File: config.mk
export PLATFORM = ihp-sg13g2
export DESIGN_NAME = pellet_map
export DESIGN_NICKNAME = d
export VERILOG_FILES = /design/src/rtl/pellet_map.sv
export SDC_FILE = /design/constraint.sdc
export NUM_CORES = 2
export LEC_CHECK = 0
export BUFFER_PORTS_ARGS = -buffer_cell sg13g2_buf_2
export CAP_MARGIN = 30
export CORE_MARGIN = 24
export CORE_UTILIZATION = 50
export DETAILED_ROUTE_END_ITERATION = 8
export PLACE_DENSITY_LB_ADDON = 0.15
export SKIP_CTS_REPAIR_TIMING = 1
export SLEW_MARGIN = 0
export SYNTH_ARGS = -nofsm -noshare
export SYNTH_HDL_FRONTEND = slang
export SYNTH_SLANG_ARGS = --single-unit
File: constraint.sdc
create_clock -name clk -period 2.7 [get_ports clk]
set_input_delay 0.405 -clock clk [delete_from_list [all_inputs] [get_ports clk]]
set_output_delay 0.405 -clock clk [all_outputs]
set_load 0.03 [all_outputs]
File: src/rtl/pellet_map.sv
// -----------------------------------------------------------------------------
// pellet_map
//   Writable per-tile pellet store. After reset, or on an init_req pulse, it
//   walks every tile once, one tile per clock, in row-major order. For each
//   tile it looks the wall bit up through the external maze wall table and
//   stores pellet = ~wall. Once the sweep is done it serves renderer reads and
//   Pac-Man eat requests, tracks how many pellets remain, and flags level clear.
//
// Ports
//   clk, rst            : single clock; asynchronous active-high reset
//   init_req            : one-cycle pulse, refill the map from the wall table
//   wall_row/wall_col   : tile currently being fetched from the wall table
//   wall_data           : wall bit for (wall_row, wall_col), same cycle
//   rd_row/rd_col       : renderer read coordinates
//   rd_pellet           : pellet at the read tile, one cycle later
//   eat_valid/row/col   : eat request for one tile
//   eat_ack             : one-cycle pulse, a pellet was present and is now gone
//   pellets_left        : pellets remaining in the map
//   level_clear         : map ready and no pellets left
//   busy                : sweep in progress
// -----------------------------------------------------------------------------
module pellet_map #(
    parameter int ROWS  = 31,
    parameter int COLS  = 28,
    parameter int CNT_W = 10
) (
    input  logic             clk,
    input  logic             rst,
    input  logic             init_req,
    output logic [4:0]       wall_row,
    output logic [4:0]       wall_col,
    input  logic             wall_data,
    input  logic [4:0]       rd_row,
    input  logic [4:0]       rd_col,
    output logic             rd_pellet,
    input  logic             eat_valid,
    input  logic [4:0]       eat_row,
    input  logic [4:0]       eat_col,
    output logic             eat_ack,
    output logic [CNT_W-1:0] pellets_left,
    output logic             level_clear,
    output logic             busy
);

    typedef enum logic {
        SWEEP = 1'b0,
        READY = 1'b1
    } state_t;

    localparam logic [4:0] ROW_LIM  = 5'(ROWS);
    localparam logic [4:0] COL_LIM  = 5'(COLS);
    localparam logic [4:0] ROW_LAST = 5'(ROWS - 1);
    localparam logic [4:0] COL_LAST = 5'(COLS - 1);

    state_t           state, state_nx;
    logic [4:0]       ptr_row, ptr_col;
    logic [4:0]       ptr_row_nx, ptr_col_nx;
    logic [CNT_W-1:0] cnt, cnt_nx;
    logic             ack_p1, ack_nx;
    logic             rdp_p1, rdp_nx;
    logic             lvl_p1, lvl_nx;

    // Pellet bits are data: never reset, only meaningful after a full sweep.
    logic [COLS-1:0]  pellet_q [ROWS];

    logic             sweep_we;
    logic             eat_hit;
    logic             eat_ok;
    logic             rd_ok;
    logic             eat_bit;
    logic             rd_bit;

    // Range-checked array lookups; out-of-range coordinates read as no pellet.
    always_comb begin
        eat_ok  = (eat_row < ROW_LIM) && (eat_col < COL_LIM);
        rd_ok   = (rd_row < ROW_LIM) && (rd_col < COL_LIM);
        eat_bit = 1'b0;
        rd_bit  = 1'b0;
        if (eat_ok) begin
            eat_bit = pellet_q[eat_row][eat_col];
        end
        if (rd_ok) begin
            rd_bit = pellet_q[rd_row][rd_col];
        end
    end

    // Next-state and next-output logic.
    always_comb begin
        state_nx   = state;
        ptr_row_nx = ptr_row;
        ptr_col_nx = ptr_col;
        cnt_nx     = cnt;
        ack_nx     = 1'b0;
        sweep_we   = 1'b0;
        eat_hit    = 1'b0;
        // Reads sample the array before any eat write lands this cycle.
        rdp_nx     = (state == READY) && rd_bit;

        case (state)
            SWEEP: begin
                if (init_req) begin
                    // Restart: the partial sweep so far is simply overwritten.
                    ptr_row_nx = '0;
                    ptr_col_nx = '0;
                    cnt_nx     = '0;
                end else begin
                    sweep_we = 1'b1;
                    cnt_nx   = cnt + CNT_W'(!wall_data);
                    if (ptr_col == COL_LAST) begin
                        ptr_col_nx = '0;
                        if (ptr_row == ROW_LAST) begin
                            ptr_row_nx = '0;
                            state_nx   = READY;
                        end else begin
                            ptr_row_nx = ptr_row + 5'd1;
                        end
                    end else begin
                        ptr_col_nx = ptr_col + 5'd1;
                    end
                end
            end

            READY: begin
                if (init_req) begin
                    // init_req outranks a simultaneous eat.
                    state_nx   = SWEEP;
                    ptr_row_nx = '0;
                    ptr_col_nx = '0;
                    cnt_nx     = '0;
                end else if (eat_valid && eat_ok && eat_bit && (cnt != '0)) begin
                    eat_hit = 1'b1;
                    ack_nx  = 1'b1;
                    cnt_nx  = cnt - CNT_W'(1);
                end
            end

            default: begin
                state_nx = SWEEP;
            end
        endcase

        // Looks at the next count so the flag rises together with the last ack.
        lvl_nx = (state_nx == READY) && (cnt_nx == '0);
    end

    // ---- control register stage ----
    always_ff @(posedge clk or posedge rst) begin
        if (rst) begin
            state   <= SWEEP;
            ptr_row <= '0;
            ptr_col <= '0;
            cnt     <= '0;
            ack_p1  <= 1'b0;
            rdp_p1  <= 1'b0;
            lvl_p1  <= 1'b0;
        end else begin
            state   <= state_nx;
            ptr_row <= ptr_row_nx;
            ptr_col <= ptr_col_nx;
            cnt     <= cnt_nx;
            ack_p1  <= ack_nx;
            rdp_p1  <= rdp_nx;
            lvl_p1  <= lvl_nx;
        end
    end

    // ---- pellet array write stage ----
    // Sweep writes and eat writes are mutually exclusive by state.
    always_ff @(posedge clk) begin
        if (sweep_we) begin
            pellet_q[ptr_row][ptr_col] <= !wall_data;
        end
        if (eat_hit) begin
            pellet_q[eat_row][eat_col] <= 1'b0;
        end
    end

    assign wall_row     = ptr_row;
    assign wall_col     = ptr_col;
    assign busy         = (state == SWEEP);
    assign rd_pellet    = rdp_p1;
    assign eat_ack      = ack_p1;
    assign pellets_left = cnt;
    assign level_clear  = lvl_p1;

endmodule

==> metrics <==
outcome=finished, violations left; vias per cell=between 6 and 7; pwr dens=~240 nW/um2; Worst setup SP type=input pin; CTS root buffer=buf_16; initial core utilization=0.506; hpwl dp=around 230000 um; total wire length=~290000 um; share of cells above drive strength 1=0.226; latest clock arrival within the worst-skew pair=roughly 0.38 ns; # placed instances=between 6000 and 7000; Total GRT Usage=0.140; post-synth top area cell=dfrbpq_1; CTS tree=done; distinct cell type count after synthesis=43; Comb pwr share=0.079; Die Area=between 200000 and 300000 um2; gr ovfl total=0; Hold Crit Depth=2; Psw=5.29 mW; Slew headroom=0.756; TritonCTS buffer count=around 130; failing checks=fanout limit, setup timing; Final min period=approximately 3.0 ns; Post-route DRC=0; Sw Share=0.168; FMAX=336 MHz; HP Start=init_req; Bufs on Longest Clock Path=3; Row Count=between 100 and 150; reg-to-reg endpoint=pellet_q[28][13]$_DFFE_PP_; top cell type's share of synthesized area=0.415; critical path required time=about 3 ns; Crit Path Max Fanout=8; RSZ-0062 raised after global routing=yes; Hold WC Path Type=input pin to flop; drt pass-1 iters=5; cell area after synthesis=around 110000 um2; Leakage=5950 nW; Synth area leaders=dfrbpq_1 41%, mux2_1 18%, mux4_1 14%; via count=44027; R2R Path Start=pellet_q[1][20]$_DFFE_PP_; #FFs+latches synth=892; max incr delay on CP=0.30 ns; tap cell count=0; # IOs=49; Placer Congestion=0.580; ant diodes=0; max-fanout violation count=1; wire per inst=roughly 42 um; initial antenna violation count=2; first-pass GRT wire length=between 300000 and 400000 um; area grow syn2layout=23.0%; fin. max-slew vios=0; Worst Hold Endpoint=pellets_left[1]$_DFF_PP0_; largest net degree at the start of global routing=17; Top FF cell, synth=dfrbpq_1; fin cells=6745; Ys Warns=1; fin crit share=1.10; post-route ant nets=0; # H-tree levels=4; Die H=about 500 um; clk sink count=around 890; Worst-Margin Slew=a little over 0.6 ns; Setup violations, final=between 800 and 900; Setup Skew=between 0.015 and 0.02 ns; crit path max-delay cell type=mux4_1; worst path cell trace=buf_16 > buf_16 > buf_2 > buf_16 > buf_8 > mux4_1 > or2_1 > nand3_1 > nand4_1 > nor4_2 > and4_1 > and4_1 > a21oi_2 > nand2_2 > inv_4 > buf_8 > and2_1 > a22oi_1 > buf_8 > buf_16 > nor2_2 > mux2_1; core area=roughly 210000 um2; Worst-path clk slew=0.03 ns; Syn Area/Cell=21.3 um2; register area share after synthesis=0.415; Clock Power Share=0.349; register share of total power=0.571; Max IR drop VDD=0.0130 V; worst r2r path cells=20; worst path arrival time=between 3 and 4 ns; initial drt markers=roughly 3000; Layout Nets=between 6000 and 7000; vias in the first global route=44231; Die Width=~510 um; final setup TNS=-137.56 ns; cell mode on critical path=buf_16; Setup CP Type=input pin to flop; Max Cap Viol=0; Final WS setup=-0.280 ns; Fin. Hold Viols=0; Synth Instances=approximately 5000; Int Power=between 20 and 30 mW; CP Capture Type=flop; port bufs=48; FF-to-FF setup slack=-0.10 ns
[area by class of cell]
class | instances | area, um2
clock inverters | 1 | 10.9
flip-flops and latches | 892 | 43700
multi-input cells | 3430 | 51900
repair buffers | 1393 | 21700
tie cells | 868 | 6300
fillers | 10003 | 78500
clock buffers | 129 | 5850
inverters | 32 | 205
[cells in the mapped netlist, types with 4 or more instances]
| master | count |
|---|---|
| mux2_1 | 1027 |
| dfrbpq_1 | 892 |
| nand2_1 | 495 |
| mux4_1 | 382 |
| nor2_1 | 304 |
| nand2_2 | 257 |
| buf_8 | 180 |
| o21ai_1 | 163 |
| buf_1 | 146 |
| buf_4 | 117 |
| buf_2 | 115 |
| a21oi_1 | 113 |
| nand2b_1 | 113 |
| nor2_2 | 86 |
| nor2b_1 | 60 |
| nand3_1 | 59 |
| a22oi_1 | 58 |
| and2_1 | 56 |
| buf_16 | 42 |
| nand4_1 | 39 |
| a221oi_1 | 33 |
| nor4_1 | 33 |
| nor3_1 | 31 |
| inv_1 | 28 |
| a21o_1 | 27 |
| or2_1 | 27 |
| a21oi_2 | 11 |
| nor3_2 | 11 |
| nand3b_1 | 9 |
| and4_1 | 8 |
| and3_1 | 6 |
| xnor2_1 | 6 |
| xor2_1 | 4 |
[critical path: cells and delay by family]
kind	cells	cell delay, ns
AO/OA/AOI/OAI	2	0.35
AND/OR/NAND/NOR	9	1.20
buffers and inverters	9	0.80
multiplexers	2	0.44
[metal layers]
layer | track usage | wire length (um)
Metal2 | 0.320 | 137000
Metal3 | 0.236 | 132000
Metal4 | 0.00772 | 14700
Metal5 | 0.00254 | 1980
[metrics by stage]
| stage | cell area [um2] | worst slack, ns | total power [mW] | hold slack (ns) | utilization |
|---|---|---|---|---|---|
| after floorplan | 112000 | 0.000901 | 19.7 | 0.306 | - |
| after global placement | 121000 | -1.08 | 20.5 | 0.317 | 0.584 |
| after CTS | 127000 | -0.704 | 31.4 | 0.142 | 0.612 |
| after detailed placement | 122000 | -1.19 | 20.5 | 0.320 | 0.584 |
| after global routing | 130000 | -0.284 | 32.1 | 0.162 | 0.623 |
| final | 130000 | -0.280 | 31.5 | 0.278 | 0.623 |
[cells in the final DEF, fill, tap and decap left out, types with 17 or more instances in the layout]
cell	count
a21o_1	17
a21oi_1	109
a221oi_1	33
a22oi_1	58
and2_1	52
buf_1	444
buf_16	234
buf_2	304
buf_4	198
buf_8	342
dfrbpq_1	892
inv_1	27
mux2_1	1026
mux4_1	382
nand2_1	472
nand2_2	280
nand2b_1	110
nand3_1	59
nand4_1	39
nor2_1	295
nor2_2	95
nor2b_1	54
nor3_1	30
nor4_1	25
o21ai_1	163
or2_1	26
tiehi	868
[cell families (layout without fill, tap and decap cells)]
| group | Yosys count | in the layout | share of synthesized area |
|---|---|---|---|
| DFF | 892 | 892 | 0.415 |
| muxes | 1409 | 1409 | 0.315 |
| xor gates and xnor gates | 10 | 10 | 0.00138 |
| other | 1 | 868 | 0.0000688 |
| AOI/OAI and AO/OA | 405 | 405 | 0.0390 |
| buffers and inverters | 632 | 1555 | 0.0963 |
| and+or+nand+nor | 1606 | 1606 | 0.134 |
[sequential cells by signal, indices dropped and copies added, names as in the netlist]
| signal | cells |
|---|---|
| pellet_q | 868 |
| pellets_left | 10 |
| wall_col | 5 |
| wall_row | 5 |
| eat_ack | 1 |
| level_clear | 1 |
| rd_pellet | 1 |
| state | 1 |
[how the worst max path moves through the flow]
stage / slack, ns / startpoint / endpoint / cells past startpoint
finish: -0.28 / eat_row[2] / pellet_q[7][13]$_DFFE_PP_ / 22
global route: -0.28 / eat_row[2] / pellet_q[12][11]$_DFFE_PP_ / 21
CTS: -0.70 / eat_row[2] / pellet_q[17][23]$_DFFE_PP_ / 23
detailed placement: -1.19 / eat_row[2] / pellet_q[17][23]$_DFFE_PP_ / 23
global placement: -1.08 / eat_row[0] / pellet_q[17][23]$_DFFE_PP_ / 22
floorplan: 0.0009 / eat_row[2] / pellet_q[4][18]$_DFFE_PP_ / 21
[power by group through the flow]
stage	clock network, mW	registers, mW	logic (mW)
2_1_floorplan	0	18.1	1.56
3_3_place_gp	0	18.1	2.35
3_5_place_dp	0	18.2	2.37
4_1_cts	11.0	18.0	2.37
5_1_grt	11.5	18.0	2.62
6_report	11.0	18.0	2.50
No activity file was read; power rests on OpenSTA's default activity.
